**src/rtl/shift_word_transmitter.sv**
```systemverilog
// shift_word_transmitter
//   Serializer for the I2C read-data path. A word is accepted into a
//   one-entry holding buffer through a valid/ready port. It is shifted out
//   one bit per shift_en strobe, MSB- or LSB-first, and is optionally
//   followed by an acknowledge slot. Buffered words chain back-to-back.
//
// Ports
//   clk, reset        clock, synchronous active-low reset
//   abort             synchronous flush to IDLE (drops any buffered word)
//   load_valid/_data  word offered for transmission
//   load_ready        holding buffer empty
//   shift_en          advance the line by one bit (SCL falling edge)
//   ack_sample/ack_in sample the acknowledge bit (SCL rising edge)
//   out               serial bit to the SDA driver (registered)
//   busy              a word is in SHIFT or ACK
//   bit_index         send-order index of the bit currently on out
//   word_done         one-cycle pulse when a word (plus ACK slot) completes
//   nack              result of the last completed word (1 = NACK/unsampled)
module shift_word_transmitter #(
    parameter int WIDTH      = 8,
    parameter int MSB_FIRST  = 1,
    parameter int ACK_SLOT   = 1,
    parameter int IDLE_LEVEL = 1,
    localparam int BW = ($clog2(WIDTH) < 1) ? 1 : $clog2(WIDTH)
) (
    input  logic             clk,
    input  logic             reset,
    input  logic             abort,
    input  logic             load_valid,
    input  logic [WIDTH-1:0] load_data,
    output logic             load_ready,
    input  logic             shift_en,
    input  logic             ack_sample,
    input  logic             ack_in,
    output logic             out,
    output logic             busy,
    output logic [BW-1:0]    bit_index,
    output logic             word_done,
    output logic             nack
);

    localparam logic          IDLE_BIT = (IDLE_LEVEL != 0);
    localparam logic          HAS_ACK  = (ACK_SLOT != 0);
    localparam logic [BW-1:0] LAST     = BW'(WIDTH - 1);

    typedef enum logic [1:0] {IDLE, SHIFT, ACK} state_t;

    state_t           state;
    logic [WIDTH-1:0] hold;
    logic             hold_valid;
    logic [WIDTH-1:0] sh;
    logic [BW-1:0]    cnt;
    logic             ack_bit;

    logic last_bit;
    logic finish;
    logic start;
    logic first_bit;

    assign last_bit  = (cnt == LAST);
    // Word completes on the final data strobe (no ACK slot) or the strobe
    // that closes the ACK slot.
    assign finish    = shift_en && ((state == SHIFT && last_bit && !HAS_ACK) ||
                                    (state == ACK));
    // Buffered word moves into the shifter from IDLE, or on the same edge
    // that finishes the previous word so there is no idle gap.
    assign start     = hold_valid && (state == IDLE || finish);
    assign first_bit = (MSB_FIRST != 0) ? hold[WIDTH-1] : hold[0];

    assign load_ready = !hold_valid;
    assign busy       = (state != IDLE);
    assign bit_index  = cnt;

    always_ff @(posedge clk) begin
        if (!reset) begin
            state      <= IDLE;
            hold       <= '0;
            hold_valid <= 1'b0;
            sh         <= '0;
            cnt        <= '0;
            ack_bit    <= 1'b1;
            out        <= IDLE_BIT;
            word_done  <= 1'b0;
            nack       <= 1'b0;
        end else if (abort) begin
            // A load offered in this cycle is dropped along with the buffer.
            state      <= IDLE;
            hold_valid <= 1'b0;
            cnt        <= '0;
            out        <= IDLE_BIT;
            word_done  <= 1'b0;
        end else begin
            word_done <= 1'b0;

            // start only fires with hold_valid set, accept only with it clear,
            // so the two never touch hold_valid in the same cycle.
            if (load_valid && !hold_valid) begin
                hold       <= load_data;
                hold_valid <= 1'b1;
            end

            if (finish) begin
                word_done <= 1'b1;
                if (state == ACK)
                    nack <= ack_sample ? ack_in : ack_bit;
                else
                    nack <= 1'b0;
            end

            if (start) begin
                sh         <= hold;
                hold_valid <= 1'b0;
                cnt        <= '0;
                ack_bit    <= 1'b1;
                out        <= first_bit;
                state      <= SHIFT;
            end else if (finish) begin
                state <= IDLE;
                cnt   <= '0;
                out   <= IDLE_BIT;
            end else begin
                case (state)
                    SHIFT: if (shift_en) begin
                        if (!last_bit) begin
                            cnt <= cnt + 1'b1;
                            if (MSB_FIRST != 0) begin
                                sh  <= {sh[WIDTH-2:0], 1'b0};
                                out <= sh[WIDTH-2];
                            end else begin
                                sh  <= {1'b0, sh[WIDTH-1:1]};
                                out <= sh[1];
                            end
                        end else begin
                            // Only reached with an ACK slot; the no-slot
                            // case is handled by finish.
                            state <= ACK;
                            out   <= IDLE_BIT;
                        end
                    end
                    ACK: if (ack_sample) ack_bit <= ack_in;
                    default: ;
                endcase
            end
        end
    end

endmodule

```
**config.mk**
```make
export PLATFORM = ihp-sg13g2
export DESIGN_NAME = shift_word_transmitter
export DESIGN_NICKNAME = d
export VERILOG_FILES = /design/src/rtl/shift_word_transmitter.sv
export SDC_FILE = /design/constraint.sdc
export NUM_CORES = 1
export LEC_CHECK = 0
export BUFFER_PORTS_ARGS = -buffer_cell sg13g2_buf_2
export CAP_MARGIN = 30
export CORE_MARGIN = 20
export CORE_UTILIZATION = 50
export DETAILED_ROUTE_END_ITERATION = 7
export PLACE_DENSITY = 0.8
export SLEW_MARGIN = 10
export SYNTH_ARGS = -nofsm -noshare
export SYNTH_HDL_FRONTEND = slang
export SYNTH_SLANG_ARGS = --single-unit
```
**constraint.sdc**
```tcl
create_clock -name clk -period 2.2 [get_ports clk]
set_clock_uncertainty 0.15 [all_clocks]
set_input_delay 0.66 -clock clk [delete_from_list [all_inputs] [get_ports clk]]
set_output_delay 0.66 -clock clk [all_outputs]
set_load 0.05 [all_outputs]
```
# After elaboration in Yosys (flattened, before gate mapping)

Index checks and enable logic that the tools add are counted.

Output and inout bits: 8
Bits of input ports: 15
Word-level logic and storage cells: 64
Register bits after elaboration: 25

Reductions and logical operators: 24
$add $sub $neg: 1
Bitwise logic cells: 3
Multiplexer cells: 21
Equal/unequal tests: 5

Operators by type and width:

| operator            | count |
|---|---|
| $mux 7              | 5 |
| $mux 1              | 16 |
| $reduce_and 3->1    | 4 |
| $reduce_bool 3->1   | 3 |
| $reduce_bool 2->1   | 4 |
| $reduce_and 2->1    | 3 |
| $reduce_and 5->1    | 1 |
| $ne 2x1->1 const B  | 2 |
| $reduce_or 4->1     | 1 |
| $add 3x1->3 const B | 1 |
| $eq 3x3->1 const B  | 1 |
| $logic_and 1x1->1   | 3 |
| $not 1->1           | 3 |
| $reduce_or 3->1     | 1 |
| $eq 2x1->1 const B  | 1 |
| $eq 2x2->1 const B  | 1 |
| $logic_not 2->1     | 1 |
| $reduce_or 2->1     | 1 |
| $logic_not 1->1     | 1 |
| $logic_or 1x1->1    | 1 |

# Logic depth before layout (Yosys ltp)

Gate-level depths: netlist of the first run.

Depth after elaboration: 6
Gate-level depth with buffers: 6
Depth with buffers taken out: 4

# Least setup slack after synthesis of the first run

OpenSTA, ideal clock, no wires.

Kind: in2reg
Start: input shift_en
End: register sh[5]
Stages: 5
Path buffers: 1
Arrival: 1.133 ns
Slack: 0.791 ns
Cells stage by stage: nand2b_1 -> and2_1 -> buf_2 -> a221oi_1 -> nor3_1

Longest elaborated chain between the ends: 5

Ends and longest elaborated chain:

| item                                                                    | line | text |
|---|---|---|
| from (decl)                                                             | 32   | `input logic shift_en,` |
| $logic_and 1x1->1                                                       | 63   | `assign finish = shift_en && ((state == SHIFT && last_bit && !HAS_ACK) \|\|` |
| $logic_or 1x1->1                                                        | 67   | `assign start = hold_valid && (state == IDLE \|\| finish);` |
| $logic_and 1x1->1                                                       | 67   |  |
| $ne 2x1->1 (no source line) / $reduce_bool 2->1 (equally long branches) | --   |  |
| $reduce_and 5->1 (no source line)                                       | --   |  |
| to (signal assigned)                                                    | 111  | `sh <= hold;` |
| to (signal assigned)                                                    | 127  | `sh <= {sh[WIDTH-2:0], 1'b0};` |
| to (signal assigned)                                                    | 130  | `sh <= {1'b0, sh[WIDTH-1:1]};` |
| to (decl)                                                               | 51   | `logic [WIDTH-1:0] sh;` |

Parallel ways exist; a longest one is shown, timed or not.
A chain may end at the register's enable or synchronous reset.

# Final worst setup path of the first run

Start: register state[0]
End: output busy

Longest elaborated chain between the ends: 1

Ends and longest elaborated chain:

| item                   | line | text |
|---|---|---|
| from (decl)            | 48   | `state_t state;` |
| from (signal assigned) | 76   | `state <= IDLE;` |
| from (signal assigned) | 87   | `state <= IDLE;` |
| from (signal assigned) | 116  | `state <= SHIFT;` |
| $reduce_bool 2->1      | 71   | `assign busy = (state != IDLE);` |
| to (decl)              | 36   | `output logic busy,` |

Every way passes these cells.

==> metrics.txt, run 1 <==
clock buffer count from CTS=5; setup ws final=0.5840 ns; Global Route Usage Sum=4.847%; Slew Viols, Final=0; Final setup viols=0; largest net degree at the start of global routing=9; first-pass GRT wire length=6544 um; Tap Count=0; Yosys top cell area share=50.41%; dpl hpwl=3293 um; num rows=17; synth top area cells=dfrbpq_1 (50%), a21oi_1 (7.8%), nor3_1 (6.0%); Top FF cell, synth=dfrbpq_1; Synth Instances=154; Data arrival, critical path=0.81 ns; Fin. Hold Viols=0; drt pass-1 iters=4; Initial Utilization=54.70%; Seq/Total Area, Yosys=50.41%; H-tree levels=2; mux contribution to synthesized area=0.7468%; Tcrit/Tclk final=73.46%; VDD IR max=3.031 mV; DR vias=1159; average cell area after synthesis=15.78 um^2; Worst-Skew Late Latency=0.20 ns; r2r setup slk=0.79 ns; fmax=618.8 MHz; max-fanout violation count=0; CP Launch Type=flop; post-route ant nets=0; Post-synth top cells=dfrbpq_1 (25), a21oi_1 (21), inv_1 (17); Clock Tree Root=buf_2; Worst-Margin Slew=0.2763 ns; Synth Cell Area=2429 um^2; RSZ-0062 raised after global routing=false; Yosys warning total=1; IO Port Bufs=22; post-detailed-route wirelength per cell=20.30 um; Die Wd=109.7 um; count leader, synth=dfrbpq_1; Tmin final=1.616 ns; P&R area growth vs syn=15.09%; CORE AREA=4442 um^2; ratio of cells with drive above 1 in the final layout=14.08%; routability cong.=0.4926; Min-Delay Path Class=flop to flop; Reg clk slew, reported paths=0.07 ns; CTS tree=done; LEAKAGE=111.6 nW; die extent in y=109.7 um; Max Cap Viol=0; Final TNS setup=0 ns; Vias per Instance=5.626; capturing element type of the critical path=output port; Max FO, Critical Path=6; Overflow after GRT=0; buffer count from post-CTS setup fixing=0; library cells used by synthesis=26; initial antenna violation count=0; vias in the first global route=1113; status=complete, no violations; Yosys reg bits=25; Max Buffers Root-to-Sink=2; dominant cell type by area after synthesis=dfrbpq_1; cts repair resizes=0; die area=12040 um^2; Slew headroom=88.98%; post-synthesis xor/xnor area fraction=0%; nets=220; number of clock sinks=25; Setup CP Type=flop to output port; top-level port count=23; pre-CTS WS=0.4058 ns; worst path required time=1.39 ns; main combinational cell family by area after synthesis=simple AND/OR/NAND/NOR gates; WL final=4181 um; ant diodes=0; DRC violations left=0; fin util=62.95%; power per cell area=295.2 nW/um^2; compound-cell area share of the yosys netlist=14.64%; DR iter-0 viols=61; cts hold-fix bufs=0; Simple-Gate Fraction of Synth Area=25.17%
==> critical path: stages (launching register included) <==
cell,delay [ns]
dfrbpq_1,0.22
buf_1,0.15
or2_1,0.10
buf_2,0.14
==> path summary, 6_finish.rpt <==
path | start | cells after the start | end
setup / recovery | state[0] | 3 | busy
hold / removal | hold[1] | 2 | hold[1]
setup reg to reg | state[0] | 5 | sh[3]
hold reg to reg | hold[1] | 2 | hold[1]
==> metal layers <==
metal   GRT usage [%]  up-vias  routed length, um
Metal1              -      618                  -
Metal2          12.84      517               2284
Metal3          7.268       24               1790
Metal4              0        0                105
Metal5              0        -                  0
==> cells by family (layout without fill, tap and decap cells) <==
logic type,after synthesis,count (layout)
mux,1,1
flops,25,25
buf+inv,26,54
simple gates,67,67
other cells,1,25
compound gates,34,34
==> through the flow <==
stage	std cells	hold slack [ns]	area (um^2)	power [mW]
finish	206	0.1655	2796	0.8254
global route	206	0.1901	2796	0.8491
floorplan	178	0.1235	2604	0.6788
CTS	206	0.1713	2796	0.8321
global placement	198	0.1442	2734	0.6940
detailed placement	198	0.1489	2734	0.6965
==> flip-flops by register name, summed over array words and instances (netlist names) <==
name        cells
bit_index       3
sh              7
out             1
hold_valid      1
word_done       1
nack            1
hold            8
ack_bit         1
state           2
==> report_power, final <==
part	internal, mW	switching [mW]
logic	0.0249	0.0357
registers	0.620	0.00466
clock network	0.0497	0.0902
total	0.695	0.131
==> cell usage in the layout (no fill, tap or decap) <==
master and instances:
or2_1 2, buf_2 27, buf_1 7, nand3b_1 2
a21o_1 2, and3_1 2, nor3_2 1, nand3_1 7
inv_1 20, nor2_1 3, a221oi_1 7, o21ai_1 3
nand2_1 11, nor2b_2 1, a21oi_1 21, a22oi_1 1
nor2b_1 4, nor4_1 2, dfrbpq_1 25, tiehi 25
mux2_1 1, nand2b_1 11, and2_1 5, nor3_1 16
==> area by class of cell <==
class                      instances  area (um^2)
clock inverter                     3        16.33
fill                             247         1646
multi-input combinational        102        985.2
sequential                        25         1225
clock buffer                       5        45.36
tie                               25        181.4
inverter                          17        92.53
timing repair buffer              29        250.4
Note: power is estimated with default switching activity, not from simulation.
==> inputs of run 2 (changes only) <==
--- a/config.mk
+++ b/config.mk
@@ -5,6 +5,7 @@
 export SDC_FILE = /design/constraint.sdc
 export NUM_CORES = 1
 export LEC_CHECK = 0
+export ABC_AREA = 1
 export BUFFER_PORTS_ARGS = -buffer_cell sg13g2_buf_2
 export CAP_MARGIN = 30
 export CORE_MARGIN = 20
==> constraint.sdc (replaced) <==
create_clock -name clk -period 1.6 [get_ports clk]
set_clock_uncertainty 0.15 [all_clocks]
set_input_delay 0.48 -clock clk [delete_from_list [all_inputs] [get_ports clk]]
set_output_delay 0.48 -clock clk [all_outputs]
set_load 0.05 [all_outputs]
==> run 2 against run 1 <==
Against the previous run: non-clock buffer count is 2 higher; flip-flop and latch count stayed put; critical path depth stayed put; utilization is 0.44 points higher; worst setup slack worse by 0.35 ns; first-iteration DRC count is 36% lower; worst hold slack worse by 0.013 ns; largest cell class unchanged; total power is 40% higher; sequential share of layout area stayed put.
==> metrics.txt, run 2 <==
pre-CTS WS=0.06772 ns (was 0.4058 ns); Vias per Instance=4.742 (was 5.626); CP cell instances=inv_1, nand2_1, buf_2 (was buf_1, or2_1, buf_2); Slew Viols, Final=0 (unchanged); Tcrit/Tclk final=85.41%; LEAKAGE=111.6 nW (about the same); dominant cell type by area after synthesis=dfrbpq_1 (unchanged); Worst Path Buf+Inv=2 (unchanged); DR iter-0 viols=39 (was 61); Top FF cell, synth=dfrbpq_1 (unchanged); Biggest register=hold (unchanged); Metal2 WL=2148 um (was 2284 um); first-pass GRT wire length=6415 um (was 6544 um); DP Cell Count=209 (was 198); Die Wd=109.1 um (was 109.7 um); ant diodes=0 (unchanged); H-tree levels=2 (unchanged); CP max-delay cell=dfrbpq_1 (unchanged); worst path required time=0.97 ns (was 1.39 ns); Initial Utilization=54.13% (was 54.70%); die area=11900 um^2 (was 12040 um^2); Min-Delay Path Class=flop to flop (unchanged); drt pass-1 iters=4 (unchanged); library cells used by synthesis=19 (was 26); Clock Tree Root=buf_2 (unchanged); Tot Pwr=1.154 mW (was 0.8254 mW); Synth Cell Area=2388 um^2 (was 2429 um^2); Yosys warning total=1 (unchanged); buffer count from post-CTS setup fixing=0 (unchanged); status=complete, no violations (unchanged); Yosys reg bits=25 (unchanged); cts repair resizes=0 (unchanged); clock buffer count from CTS=5 (unchanged); power per cell area=412.8 nW/um^2 (was 295.2 nW/um^2); CP top delay family=flip-flops (was buffers and inverters); WL final=3860 um (was 4181 um); fin cells=217 (was 206); Final setup viols=0 (unchanged); Crit path largest cell delay=0.25 ns (was 0.22 ns); Tmin final=1.367 ns; Seq/Total Area, Yosys=51.29% (was 50.41%); most common cell after layout, fill and taps aside=buf_2 (unchanged); VDD IR max=6.378 mV (was 3.031 mV); fmax=731.8 MHz; max-fanout violation count=0 (unchanged); Max FO, Critical Path=4 (was 6); Tap Count=0 (unchanged); Worst-Margin Slew=0.1867 ns (was 0.2763 ns); Data arrival, critical path=0.74 ns (was 0.81 ns); Worst Hold Path Cells=2 (unchanged); Fin Hold WS=0.1522 ns (was 0.1655 ns); synth top area cells=dfrbpq_1 (51%), nand2_1 (7.6%), o21ai_1 (6.5%) (was dfrbpq_1 (50%), a21oi_1 (7.8%), nor3_1 (6.0%)); DR vias=1029 (was 1159); largest net degree at the start of global routing=9 (unchanged); Routed Metal4 length=78 um (was 105 um); nets=231 (was 220); RSZ-0062 raised after global routing=false (unchanged); cts hold-fix bufs=0 (unchanged); Slew headroom=92.56% (was 88.98%); ratio of cells with drive above 1 in the final layout=23.50% (was 14.08%); Yosys top cell area share=51.29% (was 50.41%); initial antenna violation count=0 (unchanged); IO Port Bufs=22 (unchanged); num rows=17 (unchanged); die extent in y=109.1 um (was 109.7 um); Synth Instances=160 (was 154); post-route ant nets=0 (unchanged); most frequent cells in the layout=buf_2 (29), inv_1 (26), nand2_1 (25), dfrbpq_1 (25), tiehi (25) (was buf_2 (27), dfrbpq_1 (25), tiehi (25)); CORE AREA=4411 um^2 (was 4442 um^2); setup ws final=0.2335 ns (was 0.5840 ns); CTS tree=done (unchanged); Metal3 routed WL=1634 um (was 1790 um); routability cong.=0.5232 (was 0.4926); Fin. Hold Viols=0 (unchanged); Post-synth top cells=dfrbpq_1 (25), nand2_1 (25), inv_1 (23) (was dfrbpq_1 (25), a21oi_1 (21), inv_1 (17)); top-level port count=23 (unchanged); post-detailed-route wirelength per cell=17.79 um (was 20.30 um); Final TNS setup=0 ns (unchanged); Reg clk slew, reported paths=0.07 ns (about the same); average cell area after synthesis=14.92 um^2 (was 15.78 um^2); Worst-Skew Late Latency=0.20 ns (about the same); number of clock sinks=25 (unchanged); cell count of the worst reg-to-reg path=9 (was 5); Global Route Usage Sum=4.804% (was 4.847%); P&R area growth vs syn=17.10% (was 15.09%); DRC violations left=0 (unchanged); Overflow after GRT=0 (unchanged); max FFs per register=8 (unchanged); dpl hpwl=3203 um (was 3293 um); Max Buffers Root-to-Sink=2 (unchanged); capturing element type of the critical path=output port (unchanged); Max Cap Viol=0 (unchanged); Worst path depth=3 (unchanged); vias in the first global route=1123 (was 1113); CP Launch Type=flop (unchanged); Setup CP Type=flop to output port (unchanged)
-- run 2: where the power goes --
group	internal, mW	switching (mW)
combinational	0.0331	0.0589
sequential	0.859	0.00556
clock	0.0685	0.129
total	0.960	0.194
-- run 2: area by class of cell --
type / count / area (um^2)
multi-input combinational: 103 / 901.8
fill: 243 / 1615
clock inverter: 3 / 16.33
sequential: 25 / 1225
clock buffer: 5 / 45.36
tie: 25 / 181.4
inverter: 25 / 143.3
timing repair buffer: 31 / 283.0
-- run 2: per-layer routing --
metal	up-vias	part of all wire, %	global-route usage, %
Metal5	-	0	0
Metal3	11	42	7.287
Metal2	414	56	12.44
Metal4	0	2.0	0.1600
Metal1	604	-	-
-- run 2: metrics by stage --
stage	instance area (um^2)	util (%)
after floorplan	2562	-
after global placement	2734	61.99
after detailed placement	2734	61.99
after CTS	2796	63.39
after global routing	2796	63.39
final	2796	63.39
-- run 2: cell families (layout without fill, tap and decap cells) --
group,Yosys count,in the layout,share of synthesized area (%)
AOI/OAI and AO/OA,31,31,12.01
xor gates and xnor gates,1,1,0.6079
buffers and inverters,31,64,10.64
DFF,25,25,51.29
other,1,25,0.3040
and+or+nand+nor,71,71,25.15
-- run 2: worst register-to-register path, stage delays in order, from the launching register on --
cell and delay, ns:
dfrbpq_1 0.25, nand2_2 0.07, nor2_2 0.07, nand2_1 0.11, nand2_2 0.06, nand2_2 0.12, buf_4 0.13, nand2_1 0.04
nand2_1 0.04, nor2_1 0.06
-- run 2: worst paths after layout --
kind | start | end | slack (ns)
worst max-delay path | state[0] | busy | 0.23
worst min-delay path | hold[7] | hold[7] | 0.15
worst max register to register | state[0] | sh[1] | 0.37
worst min register to register | hold[7] | hold[7] | 0.15
==> inputs of run 3 (changes only) <==
--- a/config.mk
+++ b/config.mk
@@ -9,9 +9,9 @@
 export BUFFER_PORTS_ARGS = -buffer_cell sg13g2_buf_2
 export CAP_MARGIN = 30
 export CORE_MARGIN = 20
-export CORE_UTILIZATION = 50
+export CORE_UTILIZATION = 35
 export DETAILED_ROUTE_END_ITERATION = 7
-export PLACE_DENSITY = 0.8
+export PLACE_DENSITY = 0.61
 export SLEW_MARGIN = 10
 export SYNTH_ARGS = -nofsm -noshare
 export SYNTH_HDL_FRONTEND = slang
==> run 3 against run 2 <==
Against the previous run: critical path type unchanged; cell area up 0.58%; highest routed layer unchanged; non-clock buffer count grew 1; utilization decreased by 20 points; worst hold slack worse by 0.0095 ns.
==> metrics.txt, run 3 (synthesis gave the netlist of run 2 again) <==
H-tree levels=2 (unchanged); Biggest register=hold (unchanged); post-route ant nets=0 (unchanged); worst path required time=0.97 ns (about the same); Tcrit/Tclk final=81.94% (was 85.41%); Hold Crit Start=hold[0] (was hold[7]); power per cell area=431.8 nW/um^2 (was 412.8 nW/um^2); IO Port Bufs=22 (unchanged); Final setup viols=0 (unchanged); DR vias=1003 (was 1029); capturing element type of the critical path=output port (unchanged); Overflow after GRT=0 (unchanged); CTS tree=done (unchanged); drt pass-1 iters=4 (unchanged); num rows=21 (was 17); Setup CP Type=flop to output port (unchanged); die area=15030 um^2 (was 11900 um^2); Global Route Usage Sum=3.750% (was 4.804%); number of clock sinks=25 (unchanged); routability cong.=0.4947 (was 0.5232); max FFs per register=8 (unchanged); die extent in y=122.6 um (was 109.1 um); initial antenna violation count=0 (unchanged); LEAKAGE=237.3 nW (was 111.6 nW); Vias per Instance=4.601 (was 4.742); Slew headroom=92.49% (was 92.56%); buffer count from post-CTS setup fixing=0 (unchanged); RSZ-0062 raised after global routing=false (unchanged); cts repair resizes=0 (unchanged); WL final=3699 um (was 3860 um); Final TNS setup=0 ns (unchanged); top-level port count=23 (unchanged); Data arrival, critical path=0.68 ns (was 0.74 ns); largest net degree at the start of global routing=9 (unchanged); CP max-delay cell=dfrbpq_1 (unchanged); Min-Delay Path Class=flop to flop (unchanged); Fin. Hold Viols=0 (unchanged); CP cell instances=inv_1, nand2_1, buf_2 (unchanged); CP Launch Type=flop (unchanged); vias in the first global route=1101 (was 1123); Max FO, Critical Path=5 (was 4); ant diodes=0 (unchanged); Tmin final=1.311 ns (was 1.367 ns); VDD IR max=4.137 mV (was 6.378 mV); DRC violations left=0 (unchanged); Initial Utilization=36.65% (was 54.13%); Slew Viols, Final=0 (unchanged); cts hold-fix bufs=0 (unchanged); post-detailed-route wirelength per cell=16.97 um (was 17.79 um); Tap Count=0 (unchanged); crit path from=state[1] (was state[0]); clock buffer count from CTS=5 (unchanged); Worst-Skew Late Latency=0.19 ns (was 0.20 ns); Max Buffers Root-to-Sink=2 (unchanged); dpl hpwl=2938 um (was 3203 um); ratio of cells with drive above 1 in the final layout=21.56% (was 23.50%); most frequent cells in the layout=inv_1 (26), nand2_1 (25), dfrbpq_1 (25), tiehi (25), buf_2 (22) (was buf_2 (29), inv_1 (26), nand2_1 (25), dfrbpq_1 (25), tiehi (25)); setup ws final=0.2890 ns (was 0.2335 ns); CORE AREA=6516 um^2 (was 4411 um^2); max-fanout violation count=0 (unchanged); RR Startpoint=state[0] (unchanged); Worst-Margin Slew=0.1882 ns (was 0.1867 ns); fmax=762.8 MHz (was 731.8 MHz); most common cell after layout, fill and taps aside=inv_1 (was buf_2); P&R area growth vs syn=17.78% (was 17.10%); Die Wd=122.6 um (was 109.1 um); status=complete, no violations (unchanged); nets=232 (was 231); Max Cap Viol=0 (unchanged); Clock Tree Root=buf_4 (was buf_2); Crit path largest cell delay=0.25 ns (about the same); pre-CTS WS=0.1024 ns (was 0.06772 ns); Reg clk slew, reported paths=0.05 ns (was 0.07 ns); DR iter-0 viols=23 (was 39); first-pass GRT wire length=6372 um (was 6415 um)
run 3: critical path: cells and delay by family, from the launching register on:
kind | cells | cell delay, ns
flip-flops | 1 | 0.25
buffers and inverters | 2 | 0.21
AND/OR/NAND/NOR | 1 | 0.04
run 3: layer usage:
metal	track usage (%)	wire length, um
Metal2	9.271	2095
Metal3	6.114	1570
Metal4	0	34
Metal5	0	0
run 3: layout make-up:
cell class | instances | area, um^2
Fill cell | 431 | 3703
Sequential cell | 25 | 1225
Multi-Input combinational cell | 103 | 901.8
Timing Repair Buffer | 32 | 272.2
Tie cell | 25 | 181.4
Inverter | 25 | 143.3
Clock buffer | 5 | 72.58
Clock inverter | 3 | 16.33
run 3: per-stage QoR:
| step | utilization, % | total power [mW] | cell area (um^2) | std cells | hold WS (ns) |
|---|---|---|---|---|---|
| final | 43.16 | 1.214 | 2812 | 218 | 0.1427 |
| after CTS | 43.16 | 1.232 | 2812 | 218 | 0.1474 |
| after global routing | 43.16 | 1.270 | 2812 | 218 | 0.1701 |
| after floorplan | - | 0.9486 | 2562 | 184 | 0.1153 |
| after global placement | 41.80 | 0.9700 | 2723 | 210 | 0.1332 |
| after detailed placement | 41.80 | 0.9713 | 2723 | 210 | 0.1331 |
run 3: power by group:
group,switching [mW],total [mW],internal [mW]
clock,0.134,0.255,0.121
combinational,0.0572,0.0888,0.0316
sequential,0.00544,0.871,0.865
run 3: path summary, 6_finish.rpt:
kind | to | slack (ns) | depth (start not counted)
setup / recovery | busy | 0.29 | 3
hold / removal | hold[0] | 0.14 | 2
setup reg to reg | sh[1] | 0.44 | 9
hold reg to reg | hold[0] | 0.14 | 2
